[src/rtl/sdram_pkg.sv]
// Shared types and widths for the SDRAM arbiter and the controller it drives.
package sdram_pkg;

    localparam int ADDR_W = 25;
    localparam int DATA_W = 16;
    localparam int BE_W   = 2;
    localparam int Q_W    = 32;

    typedef enum logic [1:0] {
        ST_IDLE      = 2'd0,
        ST_ISSUE     = 2'd1,
        ST_WAIT_BUSY = 2'd2,
        ST_WAIT_DONE = 2'd3
    } state_e;

    typedef enum logic {
        OP_READ  = 1'b0,
        OP_WRITE = 1'b1
    } op_e;

    typedef enum logic {
        PORT_0 = 1'b0,
        PORT_1 = 1'b1
    } port_e;

endpackage

[src/rtl/sdram_client_latch.sv]
// Per-client request holder: captures one command and keeps it until the arbiter clears it.
module sdram_client_latch
    import sdram_pkg::*;
(
    input  logic              clk,
    input  logic              reset_n,
    input  logic [ADDR_W-1:0] addr,
    input  logic [DATA_W-1:0] data,
    input  logic [BE_W-1:0]   byte_en,
    input  logic              wr_req,
    input  logic              rd_req,
    input  logic              clear,
    output logic              ready,
    output logic              pending,
    output logic [ADDR_W-1:0] lat_addr,
    output logic [DATA_W-1:0] lat_data,
    output logic [BE_W-1:0]   lat_byte_en,
    output op_e               lat_op
);

    logic              pending_q, pending_d;
    logic [ADDR_W-1:0] addr_q, addr_d;
    logic [DATA_W-1:0] data_q, data_d;
    logic [BE_W-1:0]   be_q, be_d;
    op_e               op_q, op_d;

    // Capture when free (write beats read), release on clear.
    always_comb begin
        pending_d = pending_q;
        addr_d    = addr_q;
        data_d    = data_q;
        be_d      = be_q;
        op_d      = op_q;
        if (!pending_q) begin
            if (wr_req) begin
                pending_d = 1'b1;
                addr_d    = addr;
                data_d    = data;
                be_d      = byte_en;
                op_d      = OP_WRITE;
            end else if (rd_req) begin
                pending_d = 1'b1;
                addr_d    = addr;
                data_d    = data;
                be_d      = byte_en;
                op_d      = OP_READ;
            end else begin
                pending_d = 1'b0;
            end
        end else if (clear) begin
            pending_d = 1'b0;
        end else begin
            pending_d = 1'b1;
        end
    end

    // Latch state registers.
    always_ff @(posedge clk or negedge reset_n) begin
        if (!reset_n) begin
            pending_q <= 1'b0;
            addr_q    <= {ADDR_W{1'b0}};
            data_q    <= {DATA_W{1'b0}};
            be_q      <= {BE_W{1'b0}};
            op_q      <= OP_READ;
        end else begin
            pending_q <= pending_d;
            addr_q    <= addr_d;
            data_q    <= data_d;
            be_q      <= be_d;
            op_q      <= op_d;
        end
    end

    assign ready       = ~pending_q;
    assign pending     = pending_q;
    assign lat_addr    = addr_q;
    assign lat_data    = data_q;
    assign lat_byte_en = be_q;
    assign lat_op      = op_q;

endmodule

[src/rtl/sdram_arbiter.sv]
// Two-client arbiter in front of a single SDRAM controller command port,
// with round-robin or fixed priority and a bounded wait for completion.
module sdram_arbiter
    import sdram_pkg::*;
#(
    parameter int ROUND_ROBIN    = 1,
    parameter int TIMEOUT_CYCLES = 255
) (
    input  logic              clk,
    input  logic              reset_n,
    input  logic [ADDR_W-1:0] c0_addr,
    input  logic [DATA_W-1:0] c0_data,
    input  logic [BE_W-1:0]   c0_byte_en,
    input  logic              c0_wr_req,
    input  logic              c0_rd_req,
    output logic              c0_ready,
    output logic [Q_W-1:0]    c0_q,
    output logic              c0_q_valid,
    output logic              c0_timeout,
    input  logic [ADDR_W-1:0] c1_addr,
    input  logic [DATA_W-1:0] c1_data,
    input  logic [BE_W-1:0]   c1_byte_en,
    input  logic              c1_wr_req,
    input  logic              c1_rd_req,
    output logic              c1_ready,
    output logic [Q_W-1:0]    c1_q,
    output logic              c1_q_valid,
    output logic              c1_timeout,
    output logic [ADDR_W-1:0] p0_addr,
    output logic [DATA_W-1:0] p0_data,
    output logic [BE_W-1:0]   p0_byte_en,
    output logic              p0_wr_req,
    output logic              p0_rd_req,
    input  logic [Q_W-1:0]    p0_q,
    input  logic              p0_ready,
    input  logic              init_complete
);

    localparam int               CNT_W     = $clog2(TIMEOUT_CYCLES + 1);
    localparam logic [CNT_W-1:0] CNT_LIMIT = CNT_W'(TIMEOUT_CYCLES);

    logic              pend0_s, pend1_s, clr0_s, clr1_s;
    logic [ADDR_W-1:0] l0_addr_s, l1_addr_s, sel_addr_s;
    logic [DATA_W-1:0] l0_data_s, l1_data_s, sel_data_s;
    logic [BE_W-1:0]   l0_be_s, l1_be_s, sel_be_s;
    op_e               l0_op_s, l1_op_s, sel_op_s, gnt_op_s;
    port_e             sel_port_s;
    logic [CNT_W-1:0]  cnt_inc_s;

    state_e            state_q, state_d;
    port_e             grant_q, grant_d, last_grant_q, last_grant_d;
    logic [CNT_W-1:0]  cnt_q, cnt_d;
    logic [ADDR_W-1:0] p0_addr_q, p0_addr_d;
    logic [DATA_W-1:0] p0_data_q, p0_data_d;
    logic [BE_W-1:0]   p0_be_q, p0_be_d;
    logic              p0_wr_q, p0_wr_d, p0_rd_q, p0_rd_d;
    logic [Q_W-1:0]    c0_rdata_q, c0_rdata_d, c1_rdata_q, c1_rdata_d;
    logic              c0_qv_q, c0_qv_d, c1_qv_q, c1_qv_d;
    logic              c0_to_q, c0_to_d, c1_to_q, c1_to_d;

    sdram_client_latch u_latch0 (
        .clk(clk), .reset_n(reset_n), .addr(c0_addr), .data(c0_data), .byte_en(c0_byte_en),
        .wr_req(c0_wr_req), .rd_req(c0_rd_req), .clear(clr0_s), .ready(c0_ready),
        .pending(pend0_s), .lat_addr(l0_addr_s), .lat_data(l0_data_s),
        .lat_byte_en(l0_be_s), .lat_op(l0_op_s)
    );

    sdram_client_latch u_latch1 (
        .clk(clk), .reset_n(reset_n), .addr(c1_addr), .data(c1_data), .byte_en(c1_byte_en),
        .wr_req(c1_wr_req), .rd_req(c1_rd_req), .clear(clr1_s), .ready(c1_ready),
        .pending(pend1_s), .lat_addr(l1_addr_s), .lat_data(l1_data_s),
        .lat_byte_en(l1_be_s), .lat_op(l1_op_s)
    );

    assign cnt_inc_s = cnt_q + CNT_W'(1);

    // Winner selection; on a tie round-robin favours the port not served last.
    always_comb begin
        if (pend0_s && pend1_s) begin
            sel_port_s = ((ROUND_ROBIN != 0) && (last_grant_q == PORT_0)) ? PORT_1 : PORT_0;
        end else if (pend1_s) begin
            sel_port_s = PORT_1;
        end else begin
            sel_port_s = PORT_0;
        end
        sel_addr_s = (sel_port_s == PORT_0) ? l0_addr_s : l1_addr_s;
        sel_data_s = (sel_port_s == PORT_0) ? l0_data_s : l1_data_s;
        sel_be_s   = (sel_port_s == PORT_0) ? l0_be_s   : l1_be_s;
        sel_op_s   = (sel_port_s == PORT_0) ? l0_op_s   : l1_op_s;
        gnt_op_s   = (grant_q == PORT_0)    ? l0_op_s   : l1_op_s;
    end

    // Next-state, command and client-response logic.
    always_comb begin
        state_d      = state_q;
        grant_d      = grant_q;
        last_grant_d = last_grant_q;
        cnt_d        = cnt_q;
        p0_addr_d    = p0_addr_q;
        p0_data_d    = p0_data_q;
        p0_be_d      = p0_be_q;
        p0_wr_d      = 1'b0;
        p0_rd_d      = 1'b0;
        c0_rdata_d   = c0_rdata_q;
        c1_rdata_d   = c1_rdata_q;
        c0_qv_d      = 1'b0;
        c1_qv_d      = 1'b0;
        c0_to_d      = 1'b0;
        c1_to_d      = 1'b0;
        clr0_s       = 1'b0;
        clr1_s       = 1'b0;
        if (!init_complete) begin
            state_d = ST_IDLE;
        end else begin
            case (state_q)
                ST_IDLE: begin
                    if (p0_ready && (pend0_s || pend1_s)) begin
                        state_d      = ST_ISSUE;
                        grant_d      = sel_port_s;
                        last_grant_d = sel_port_s;
                        p0_addr_d    = sel_addr_s;
                        p0_data_d    = sel_data_s;
                        p0_be_d      = sel_be_s;
                        p0_wr_d      = (sel_op_s == OP_WRITE);
                        p0_rd_d      = (sel_op_s == OP_READ);
                    end else begin
                        state_d = ST_IDLE;
                    end
                end
                ST_ISSUE: begin
                    state_d = ST_WAIT_BUSY;
                    cnt_d   = {CNT_W{1'b0}};
                end
                ST_WAIT_BUSY, ST_WAIT_DONE: begin
                    cnt_d = cnt_inc_s;
                    // Completion wins over a timeout landing on the same cycle.
                    if ((state_q == ST_WAIT_DONE) && p0_ready) begin
                        state_d = ST_IDLE;
                        clr0_s  = (grant_q == PORT_0);
                        clr1_s  = (grant_q == PORT_1);
                        if (gnt_op_s == OP_READ) begin
                            if (grant_q == PORT_0) begin
                                c0_rdata_d = p0_q;
                                c0_qv_d    = 1'b1;
                            end else begin
                                c1_rdata_d = p0_q;
                                c1_qv_d    = 1'b1;
                            end
                        end else begin
                            c0_qv_d = 1'b0;
                        end
                    end else if (cnt_inc_s == CNT_LIMIT) begin
                        state_d = ST_IDLE;
                        clr0_s  = (grant_q == PORT_0);
                        clr1_s  = (grant_q == PORT_1);
                        c0_to_d = (grant_q == PORT_0);
                        c1_to_d = (grant_q == PORT_1);
                    end else if ((state_q == ST_WAIT_BUSY) && !p0_ready) begin
                        state_d = ST_WAIT_DONE;
                    end else begin
                        state_d = state_q;
                    end
                end
                default: begin
                    state_d = ST_IDLE;
                end
            endcase
        end
    end

    // Arbiter state and registered outputs.
    always_ff @(posedge clk or negedge reset_n) begin
        if (!reset_n) begin
            state_q      <= ST_IDLE;
            grant_q      <= PORT_0;
            last_grant_q <= PORT_1;
            cnt_q        <= {CNT_W{1'b0}};
            p0_addr_q    <= {ADDR_W{1'b0}};
            p0_data_q    <= {DATA_W{1'b0}};
            p0_be_q      <= {BE_W{1'b0}};
            p0_wr_q      <= 1'b0;
            p0_rd_q      <= 1'b0;
            c0_rdata_q   <= {Q_W{1'b0}};
            c1_rdata_q   <= {Q_W{1'b0}};
            c0_qv_q      <= 1'b0;
            c1_qv_q      <= 1'b0;
            c0_to_q      <= 1'b0;
            c1_to_q      <= 1'b0;
        end else begin
            state_q      <= state_d;
            grant_q      <= grant_d;
            last_grant_q <= last_grant_d;
            cnt_q        <= cnt_d;
            p0_addr_q    <= p0_addr_d;
            p0_data_q    <= p0_data_d;
            p0_be_q      <= p0_be_d;
            p0_wr_q      <= p0_wr_d;
            p0_rd_q      <= p0_rd_d;
            c0_rdata_q   <= c0_rdata_d;
            c1_rdata_q   <= c1_rdata_d;
            c0_qv_q      <= c0_qv_d;
            c1_qv_q      <= c1_qv_d;
            c0_to_q      <= c0_to_d;
            c1_to_q      <= c1_to_d;
        end
    end

    assign p0_addr    = p0_addr_q;
    assign p0_data    = p0_data_q;
    assign p0_byte_en = p0_be_q;
    assign p0_wr_req  = p0_wr_q;
    assign p0_rd_req  = p0_rd_q;
    assign c0_q       = c0_rdata_q;
    assign c1_q       = c1_rdata_q;
    assign c0_q_valid = c0_qv_q;
    assign c1_q_valid = c1_qv_q;
    assign c0_timeout = c0_to_q;
    assign c1_timeout = c1_to_q;

endmodule

[config.mk]
export PLATFORM = ihp-sg13g2
export DESIGN_NAME = sdram_arbiter
export DESIGN_NICKNAME = d
export VERILOG_FILES = /design/src/rtl/sdram_pkg.sv /design/src/rtl/sdram_client_latch.sv /design/src/rtl/sdram_arbiter.sv
export SDC_FILE = /design/constraint.sdc
export NUM_CORES = 1
export LEC_CHECK = 0
export BUFFER_PORTS_ARGS = -buffer_cell sg13g2_buf_2
export CAP_MARGIN = 20
export CORE_UTILIZATION = 40
export CTS_CLUSTER_SIZE = 7
export DETAILED_ROUTE_END_ITERATION = 10
export PLACE_DENSITY = 0.71
export SLEW_MARGIN = 20
export SYNTH_ARGS = -nofsm -noshare
export SYNTH_HDL_FRONTEND = slang
export SYNTH_SLANG_ARGS = --single-unit
[constraint.sdc]
create_clock -name clk -period 2 [get_ports clk]
set_input_delay 0.2 -clock clk [delete_from_list [all_inputs] [get_ports clk]]
set_output_delay 0.2 -clock clk [all_outputs]
set_load 0.02 [all_outputs]
==> reports/metrics.csv, run 1 <==
stage;metric;value;unit
clock_network;TritonCTS Buffers;40;
critical_path;crit end category;register;
yosys;synth warn;1;
cells_and_area;commonest non-fill, non-tap cells in the layout;buf_2, mux2_1, dfrbpq_1, buf_1, buf_16;
yosys;Synth Register Bits;215;
clock_network;CTS-repair resized insts;0;
yosys;Synth area leaders;dfrbpq_1, mux2_1, buf_8, buf_16, buf_2;
floorplanning;die area;56100;sq um
cells_and_area;# fillers;2107;
sta;part of the cycle the worst path needs;72.4;%
sta;setup violators final;0;
yosys;largest area contributor in the netlist;dfrbpq_1;
clock_network;Clock Path Buffers;3;
place;Detail Placement HPWL;23900;um
sta;Slew headroom;83.0;%
cells_and_area;number of diodes;0;
route;Initial DRC Count;190;
route;routed via count;5277;
pwr;maximum VDD drop;10900;uV
floorplanning;num tapcells;0;
yosys;Avg Synthesized Cell Area;28.5;sq um
clock_network;clock tree from TritonCTS;done;
route;WL Metal4;128;um
route;WL Metal3;14800;um
route;Detailed Route WL;30500;um
critical_path;worst path arrival time;1.61;ns
grt;initial antenna violation count;0;
floorplanning;Initial Utilization;40.4;%
cells_and_area;post-layout util;50.2;%
floorplanning;top-level I/O count;241;
hold_path;HP Class;input port to register;
hold_path;Hold Startpoint;c0_addr[19];
pwr;power density cells;674;nW/um^2
yosys;Post-Syn Area;16300;sq um
route;drt wl/cell;33.7;um
sta;pins over their fanout limit;0;
pwr;Leak Pwr;1430;nW
sta;Final Skew;0.00424;ns
hold_path;hold path endpoint;u_latch0.lat_addr[19];
run_status;status;complete, no violations;
grt;first-pass GRT wire length;45200;um
yosys;Mapped Nets;697;
clock_network;Clock Root Buffer;buf_8;
critical_path;R2R setup slack;0.55;ns
hold_path;Worst Hold Depth;2;
sta;Achievable Freq;691;MHz
route;Metal2 WL;15600;um
clock_network;Sink Count;215;
sta;worst-margin pin slew;0.427;ns
cells_and_area;share of cells above drive strength 1;33.0;%
grt;gr ovfl total;0;
cells_and_area;Reg area;10500;sq um
yosys;part of the Yosys area used for sequential elements;64.7;%
sta;RSZ-0062 raised after global routing;no;
route;drt first pass iters;5;
clock_network;setup repair bufs after CTS;0;
critical_path;CP startpoint kind;register;
sta;Period minus WS final;1.45;ns
cells_and_area;Multi-input gate area;5060;sq um
route;antenna-violating nets left;0;
grt;GRT Overall Usage;7.06;%
cells_and_area;nets;1033;
floorplanning;row count;53;
sta;Pins Over Slew Limit;0;
grt;vias in the first global route;5972;
critical_path;critical-path maximum fanout;8;
critical_path;reg2reg start;state_q[1];
sta;Final Hold Viols;0;
critical_path;CP Data Required Time;2.16;ns
yosys;Yosys cell types;27;
run;max_cap viols;0;
route;Residual DRC;0;
clock_network;hold_buf cts;0;
yosys;Synth top area share;64.7;%
critical_path;Reg-to-Reg End;c1_q[24];
yosys;Post-Syn Instances;571;
critical_path;Setup CP Type;register to register;
place;RD Place Congestion;0.570;
cells_and_area;synthesis-to-layout area growth;24.1;%
place;I/O Buffers;240;
clock_network;clock network latency to the later pin of the worst-skew pair;0.28;ns
clock_network;Worst-path clk slew;0.02;ns
floorplanning;Die Ht;237;um
floorplanning;Core ar.;40300;sq um
route;via/cell ratio;5.82;
critical_path;Worst Reg-to-Reg Cells;6;
cells_and_area;most common cell after layout, fill and taps aside;buf_2;
clock_network;H-tree levels;3;
grt;largest net degree at the start of global routing;9;
floorplanning;Die Width;237;um
sta;setup_tns;0;ns
cell usage after synthesis, drive strengths merged:
master	count
and4	2
nand3	7
mux2	242
nor2b	3
buf	34
nor2	10
and2	2
nand2b	4
dfrbpq	215
nand2	13
or4	1
inv	9
or2	3
nand4	3
nor3	2
or3	1
a22oi	3
o21ai	12
a21oi	4
nor4	1
stage by stage:
stage,instance area [sq um],setup slack [ns],hold slack [ns],power (mW),instances
final,20200,0.553,0.105,13.6,907
after global routing,20200,0.446,0.0626,14.1,907
after CTS,20200,0.534,0.0725,13.7,907
after detailed placement,18500,0.482,0.278,9.78,865
after global placement,18500,0.520,0.273,9.76,865
after floorplan,16300,0.934,0.257,8.90,571
sequential cells by signal (all words and copies together), names as in the netlist, 2 cells and up:
name                  count
c0_q                     32
c1_q                     32
p0_addr                  25
u_latch0.lat_addr        25
u_latch1.lat_addr        25
p0_data                  16
u_latch0.lat_data        16
u_latch1.lat_data        16
cnt_q                     8
p0_byte_en                2
state_q                   2
u_latch0.lat_byte_en      2
u_latch1.lat_byte_en      2
power by group:
| part | total [mW] | switching, mW | internal [mW] |
|---|---|---|---|
| sequential | 7.52 | 0.379 | 7.14 |
| combinational | 2.18 | 0.970 | 1.21 |
| clock | 3.92 | 1.27 | 2.65 |
| total | 13.6 | 2.62 | 11.0 |
critical path, stage by stage, from the launching register on:
cell      delay, ns
dfrbpq_1       0.18
buf_1          0.16
nand3_1        0.16
nor3_1         0.13
buf_1          0.21
buf_1          0.28
mux2_1         0.22
worst max path at each step:
stage                     startpoint    endpoint  slack (ns)
global route              state_q[1]    c1_q[29]        0.45
global placement       init_complete     c0_q[0]        0.52
CTS                       state_q[1]    c1_q[24]        0.53
finish                    state_q[1]    c1_q[24]        0.55
floorplan           u_latch0.pending  p0_addr[0]        0.93
detailed placement     init_complete    c0_q[14]        0.48
kinds of logic (layout without fill, tap and decap cells):
family	after synthesis	in the layout	share of synthesized area, %
compound gates	19	19	1.09
buf+inv	43	379	4.27
flops	215	215	64.7
mux	242	242	27.0
simple gates	52	52	3.00
cell type report:
class                           instances  share of cell area (%)
Clock buffer                           41                    8.23
Multi-Input combinational cell        313                    25.0
Clock inverter                          1                  0.0359
Inverter                                9                   0.242
Sequential cell                       215                    52.1
Timing Repair Buffer                  328                    14.3
per-layer routing:
layer | part of all wire, % | GRT usage [%] | up-vias
Metal5 | 0.069 | 0 | -
Metal4 | 0.42 | 0 | 2
Metal3 | 49 | 12.4 | 20
Metal2 | 51 | 16.2 | 2372
Metal1 | - | - | 2883
No activity file was read; power rests on OpenSTA's default activity.
==> run 2: changes to the inputs <==
- PLACE_DENSITY: 0.71 -> 0.73
- clock period: 2 -> 1.21 ns (I/O delays scaled with it)
==> run 2 against run 1 <==
Compared with the run above:
- cell count is 5.2% higher
- non-clock buffer count is 47 higher
- critical path depth unchanged
- cell area up 4.7%
- critical endpoint is now p0_addr[3]
- largest cell class unchanged
- largest power group unchanged
==> reports/metrics.csv, run 2 (synthesis gave the netlist of run 1 again) <==
stage;metric;value;unit;change
grt;largest net degree at the start of global routing;9;;unchanged
critical_path;worst path arrival time;1.30;ns;was 1.61 ns
hold_path;HP Class;input port to register;;unchanged
route;antenna-violating nets left;0;;unchanged
critical_path;Most common cell on crit path;mux2_1;;was buf_1
sta;pins over their fanout limit;0;;unchanged
sta;Slew headroom;83.9;%;was 83.0%
critical_path;CP startpoint kind;register;;unchanged
cells_and_area;final std cells w/o fill;954;;was 907
cells_and_area;share of cells above drive strength 1;35.7;%;was 33.0%
route;drt first pass iters;4;;was 5
sta;Final Skew;0.00637;ns;was 0.00424 ns
floorplanning;Die Width;237;um;unchanged
route;Detailed Route WL;31400;um;was 30,500 um
route;via/cell ratio;5.74;;was 5.82
place;Detail Placement HPWL;24600;um;was 23,900 um
critical_path;CP delay by family, top;buffers and inverters;;unchanged
critical_path;WP buf/inv;3;;unchanged
sta;Final Hold Viols;0;;unchanged
grt;vias in the first global route;6184;;was 5,972
floorplanning;Die Ht;237;um;unchanged
cells_and_area;post-route cell area;21200;sq um;was 20,200 sq um
clock_network;TritonCTS Buffers;40;;unchanged
floorplanning;num tapcells;0;;unchanged
critical_path;Setup CP Type;register to register;;unchanged
critical_path;CP Cell Sequence;inv_1 > o21ai_1 > buf_8 > buf_1 > mux2_1 > mux2_1;;was buf_1 > nand3_1 > nor3_1 > buf_1 > buf_1 > mux2_1
sta;worst-margin pin slew;0.404;ns;was 0.427 ns
clock_network;Clock Root Buffer;buf_8;;unchanged
cells_and_area;commonest non-fill, non-tap cells in the layout;buf_2, mux2_1, dfrbpq_1, buf_1, dlygate4sd3_1;;was buf_2, mux2_1, dfrbpq_1, buf_1, buf_16
route;Initial DRC Count;209;;was 190
clock_network;Clock Path Buffers;3;;unchanged
pwr;Leak Pwr;1390;nW;was 1430 nW
place;placed cells;878;;was 865
sta;part of the cycle the worst path needs;93.4;%;was 72.4%
sta;setup violators final;0;;unchanged
floorplanning;row count;53;;unchanged
clock_network;clock network latency to the later pin of the worst-skew pair;0.29;ns;was 0.28 ns
cells_and_area;synthesis-to-layout area growth;29.9;%;was 24.1%
place;RD Place Congestion;0.567;;was 0.570
grt;gr ovfl total;0;;unchanged
run;max_cap viols;0;;unchanged
cells_and_area;most common cell after layout, fill and taps aside;buf_2;;unchanged
critical_path;crit end category;register;;unchanged
floorplanning;die area;56100;sq um;unchanged
critical_path;CP Data Required Time;1.38;ns;was 2.16 ns
route;routed via count;5474;;was 5,277
floorplanning;Initial Utilization;40.4;%;unchanged
sta;Period minus WS final;1.13;ns;was 1.45 ns
clock_network;setup repair bufs after CTS;0;;unchanged
floorplanning;top-level I/O count;241;;unchanged
critical_path;slowest cell on the critical path;o21ai_1;;was buf_1
run_status;status;complete, no violations;;unchanged
critical_path;critical-path maximum fanout;8;;unchanged
sta;Pins Over Slew Limit;0;;unchanged
floorplanning;Core ar.;40300;sq um;unchanged
critical_path;slowest stage delay, CP;0.20;ns;was 0.28 ns
pwr;maximum VDD drop;13000;uV;was 10,900 uV
sta;Achievable Freq;885;MHz;was 691 MHz
clock_network;Worst-path clk slew;0.02;ns;about the same
clock_network;clock tree from TritonCTS;done;;unchanged
grt;first-pass GRT wire length;46000;um;was 45,200 um
route;drt wl/cell;32.9;um;was 33.7 um
pwr;power density cells;1070;nW/um^2;was 674 nW/um^2
sta;RSZ-0062 raised after global routing;no;;unchanged
clock_network;Sink Count;215;;unchanged
route;Residual DRC;0;;unchanged
grt;initial antenna violation count;0;;unchanged
cells_and_area;number of diodes;0;;unchanged
cells_and_area;nets;1080;;was 1,033
place;I/O Buffers;240;;unchanged
clock_network;H-tree levels;3;;unchanged
grt;GRT Overall Usage;7.14;%;was 7.06%
place;dpl cell area;18900;sq um;was 18,500 sq um
sta;setup_tns;0;ns;unchanged
==> run 2: changes by cell type in the layout (fill, tap and decap cells not counted), sizes merged <==
cell / change
buf: +13
dlygate4sd3: +34
==> run 2: what timing repair did <==
| action | 4_1_cts | 5_1_grt |
|---|---|---|
| hold endpoints to repair | 6 | 28 |
| endpoints found under the setup margin | 0 | 22 |
| hold buffers | 6 | 28 |
| gates resized for setup | 0 | 1 |
==> run 2: path summary, 6_finish.rpt <==
path / start / end / slack (ns) / depth (start not counted)
hold / removal: c0_addr[14] / u_latch0.lat_addr[14] / 0.03 / 2
hold reg to reg: cnt_q[6] / cnt_q[6] / 0.28 / 2
max in group asynchronous: reset_n / u_latch0.lat_addr[16] / 0.63 / 3
setup reg to reg: u_latch0.pending / p0_addr[3] / 0.08 / 6
min in group asynchronous: reset_n / u_latch0.lat_addr[17] / 0.12 / 1
setup / recovery: u_latch0.pending / p0_addr[3] / 0.08 / 6
==> run 2: per-layer routing <==
layer | global-route usage [%] | vias up | routed length, um
Metal1 | - | 2967 | -
Metal2 | 16.3 | 2482 | 16200
Metal3 | 12.6 | 25 | 15100
Metal4 | 0 | 0 | 120
Metal5 | 0 | - | 0
==> run 2: stage by stage <==
step	hold WS [ns]	utilization, %	power [mW]	setup WS (ns)
6_report	0.0282	52.5	22.7	0.0795
5_1_grt	0.0000260	52.5	23.6	0.00469
4_1_cts	0.0000113	51.4	22.8	0.0471
3_5_place_dp	0.283	47.0	16.3	0.0282
3_3_place_gp	0.273	47.0	16.2	0.0436
2_1_floorplan	0.218	-	14.7	0.144
==> run 2: report_power, final <==
group	total, mW	internal (mW)	switching [mW]
Sequential	12.4	11.8	0.635
Clock	6.48	4.38	2.09
Combinational	3.82	2.18	1.64
Total	22.7	18.4	4.37
==> run 2: final cells by class <==
type,count,area [sq um]
fillers,2033,19100
clock buffers,41,1660
repair buffers,375,3840
inverters,9,49.0
clock inverters,1,7.26
flip-flops and latches,215,10500
multi-input cells,313,5060
==> run 3: changes to the inputs <==
- CELL_PAD_IN_SITES_DETAIL_PLACEMENT: not set -> 1
- CELL_PAD_IN_SITES_GLOBAL_PLACEMENT: not set -> 1
- PLACE_DENSITY: 0.73 -> 0.89
==> run 3 against run 2 <==
Compared with the run above:
- sequential cell count stayed put
- total power is 1.1% higher
- highest routed layer unchanged
- critical path depth is 1 lower
- global-route usage increased by 0.86 points
- register-to-register slack got worse by 0.02 ns
- combinational power rose by 3%
- critical endpoint is now p0_addr[7]
- die area is the same
- sequential share of layout area up 0.22 points
- sequential power barely moved
==> reports/metrics.csv, run 3 (synthesis gave the netlist of run 1 again) <==
stage;metric;value;unit;change
floorplanning;num tapcells;0;;unchanged
grt;first-pass GRT wire length;50700;um;was 46,000 um
sta;Slew headroom;84.1;%;was 83.9%
critical_path;critical-path maximum fanout;7;;was 8
critical_path;R2R setup slack;0.06;ns;was 0.08 ns
sta;setup_tns;0;ns;unchanged
route;drt first pass iters;4;;unchanged
critical_path;Setup CP Type;register to register;;unchanged
run_status;status;complete, no violations;;unchanged
floorplanning;top-level I/O count;241;;unchanged
route;Residual DRC;0;;unchanged
grt;largest net degree at the start of global routing;9;;unchanged
sta;worst hold margin;0.0279;ns;was 0.0282 ns
floorplanning;Die Ht;237;um;unchanged
critical_path;CP startpoint kind;register;;unchanged
place;RD Place Congestion;0.550;;was 0.567
critical_path;CP Cell Sequence;nor2_1 > and4_1 > buf_2 > buf_1 > mux2_1;;was inv_1 > o21ai_1 > buf_8 > buf_1 > mux2_1 > mux2_1
cells_and_area;commonest non-fill, non-tap cells in the layout;buf_2, mux2_1, dfrbpq_1, buf_1, buf_16;;was buf_2, mux2_1, dfrbpq_1, buf_1, dlygate4sd3_1
place;dpl cell area;18800;sq um;was 18,900 sq um
sta;Period minus WS final;1.15;ns;was 1.13 ns
cells_and_area;number of diodes;0;;unchanged
clock_network;TritonCTS Buffers;40;;unchanged
sta;Pins Over Slew Limit;0;;unchanged
pwr;maximum VDD drop;14800;uV;was 13,000 uV
cells_and_area;post-route cell area;21100;sq um;was 21,200 sq um
cells_and_area;Multi-input gate area;5060;sq um;unchanged
pwr;power density cells;1090;nW/um^2;was 1070 nW/um^2
cells_and_area;nets;1082;;was 1,080
clock_network;H-tree levels;3;;unchanged
clock_network;clock network latency to the later pin of the worst-skew pair;0.29;ns;about the same
cells_and_area;Reg area;10500;sq um;about the same
sta;Final Skew;0.00574;ns;was 0.00637 ns
sta;pins over their fanout limit;0;;unchanged
sta;part of the cycle the worst path needs;95.3;%;was 93.4%
cells_and_area;synthesis-to-layout area growth;29.4;%;was 29.9%
critical_path;slowest cell on the critical path;and4_1;;was o21ai_1
sta;setup violators final;0;;unchanged
clock_network;Clock Root Buffer;buf_8;;unchanged
cells_and_area;# fillers;2350;;was 2,033
sta;Achievable Freq;867;MHz;was 885 MHz
hold_path;HP Class;input port to register;;unchanged
sta;worst-margin pin slew;0.399;ns;was 0.404 ns
clock_network;Clock Path Buffers;3;;unchanged
grt;initial antenna violation count;0;;unchanged
critical_path;CP Data Required Time;1.38;ns;about the same
clock_network;clock tree from TritonCTS;done;;unchanged
grt;vias in the first global route;6271;;was 6,184
route;routed via count;5723;;was 5,474
place;I/O Buffers;240;;unchanged
floorplanning;die area;56100;sq um;unchanged
cells_and_area;most common cell after layout, fill and taps aside;buf_2;;unchanged
place;Detail Placement HPWL;26600;um;was 24,600 um
cells_and_area;final std cells w/o fill;956;;was 954
run;max_cap viols;0;;unchanged
cells_and_area;share of cells above drive strength 1;35.7;%;about the same
place;placed cells;880;;was 878
pwr;Leak Pwr;1300;nW;was 1390 nW
critical_path;worst path arrival time;1.32;ns;was 1.30 ns
critical_path;crit end category;register;;unchanged
grt;gr ovfl total;0;;unchanged
sta;Final Hold Viols;0;;unchanged
sta;RSZ-0062 raised after global routing;no;;unchanged
route;antenna-violating nets left;0;;unchanged
critical_path;slowest stage delay, CP;0.24;ns;was 0.20 ns
route;Initial DRC Count;211;;was 209
clock_network;Worst-path clk slew;0.02;ns;about the same
floorplanning;Core ar.;40300;sq um;unchanged
floorplanning;Die Width;237;um;unchanged
floorplanning;row count;53;;unchanged
route;via/cell ratio;5.99;;was 5.74
clock_network;Sink Count;215;;unchanged
floorplanning;Initial Utilization;40.4;%;unchanged
route;Detailed Route WL;36300;um;was 31,400 um
route;drt wl/cell;37.9;um;was 32.9 um
grt;GRT Overall Usage;8.00;%;was 7.14%
## run 3: cell count changes in the layout (fill, tap and decap cells not counted)
cell / delta
dfrbpq_2: +1
buf_1: +7
buf_2: +3
dlygate4sd3_1: -4
buf_8: -5
dfrbpq_1: -1
buf_4: +1
## run 3: path summary, 6_finish.rpt
path,startpoint,to,cells after the start
min,c1_data[4],u_latch1.lat_data[4],2
max,state_q[1],p0_addr[7],5
max reg2reg,state_q[1],p0_addr[7],5
max in group asynchronous,reset_n,u_latch0.lat_addr[2],3
min reg2reg,grant_q,c0_timeout,1
min in group asynchronous,reset_n,c1_q[6],2
## run 3: final cells by class
cell class | instances | area share, %
flip-flops and latches | 215 | 50.0
clock buffers | 41 | 7.90
clock inverters | 1 | 0.0345
multi-input cells | 313 | 24.0
inverters | 9 | 0.233
repair buffers | 377 | 17.8
## run 3: routing by layer
metal	vias up	wire length, um	GRT usage [%]
Metal5	-	0	0
Metal4	0	151	0
Metal3	25	16500	13.4
Metal2	2720	19600	19.1
Metal1	2978	-	-
## run 3: what timing repair did
| item | 4_1_cts | 5_1_grt |
|---|---|---|
| setup buffers | 0 | 4 |
| hold endpoints to repair | 1 | 29 |
| setup endpoints to repair | 0 | 17 |
| hold buffers | 1 | 29 |
| gates resized for setup | 0 | 8 |
## run 3: per-stage QoR
step / utilization (%) / setup WS, ns / total power, mW
after floorplan: - / 0.144 / 14.7
after global placement: 46.7 / 0.0979 / 16.2
after detailed placement: 46.7 / 0.0354 / 16.3
after CTS: 50.9 / 0.0345 / 22.9
after global routing: 52.3 / 0.000584 / 23.7
final: 52.3 / 0.0567 / 23.0
## run 3: report_power, final
group | total, mW | switching [mW] | internal, mW
clock network | 6.53 | 2.15 | 4.38
registers | 12.5 | 0.707 | 11.8
logic | 3.94 | 1.75 | 2.19
## run 3: worst max-delay path, delay by kind of cell, from the launching register on
family                 cells  cell delay (ns)
buffers and inverters      2             0.30
multiplexers               1             0.18
AND/OR/NAND/NOR            2             0.35
flip-flops                 1             0.20
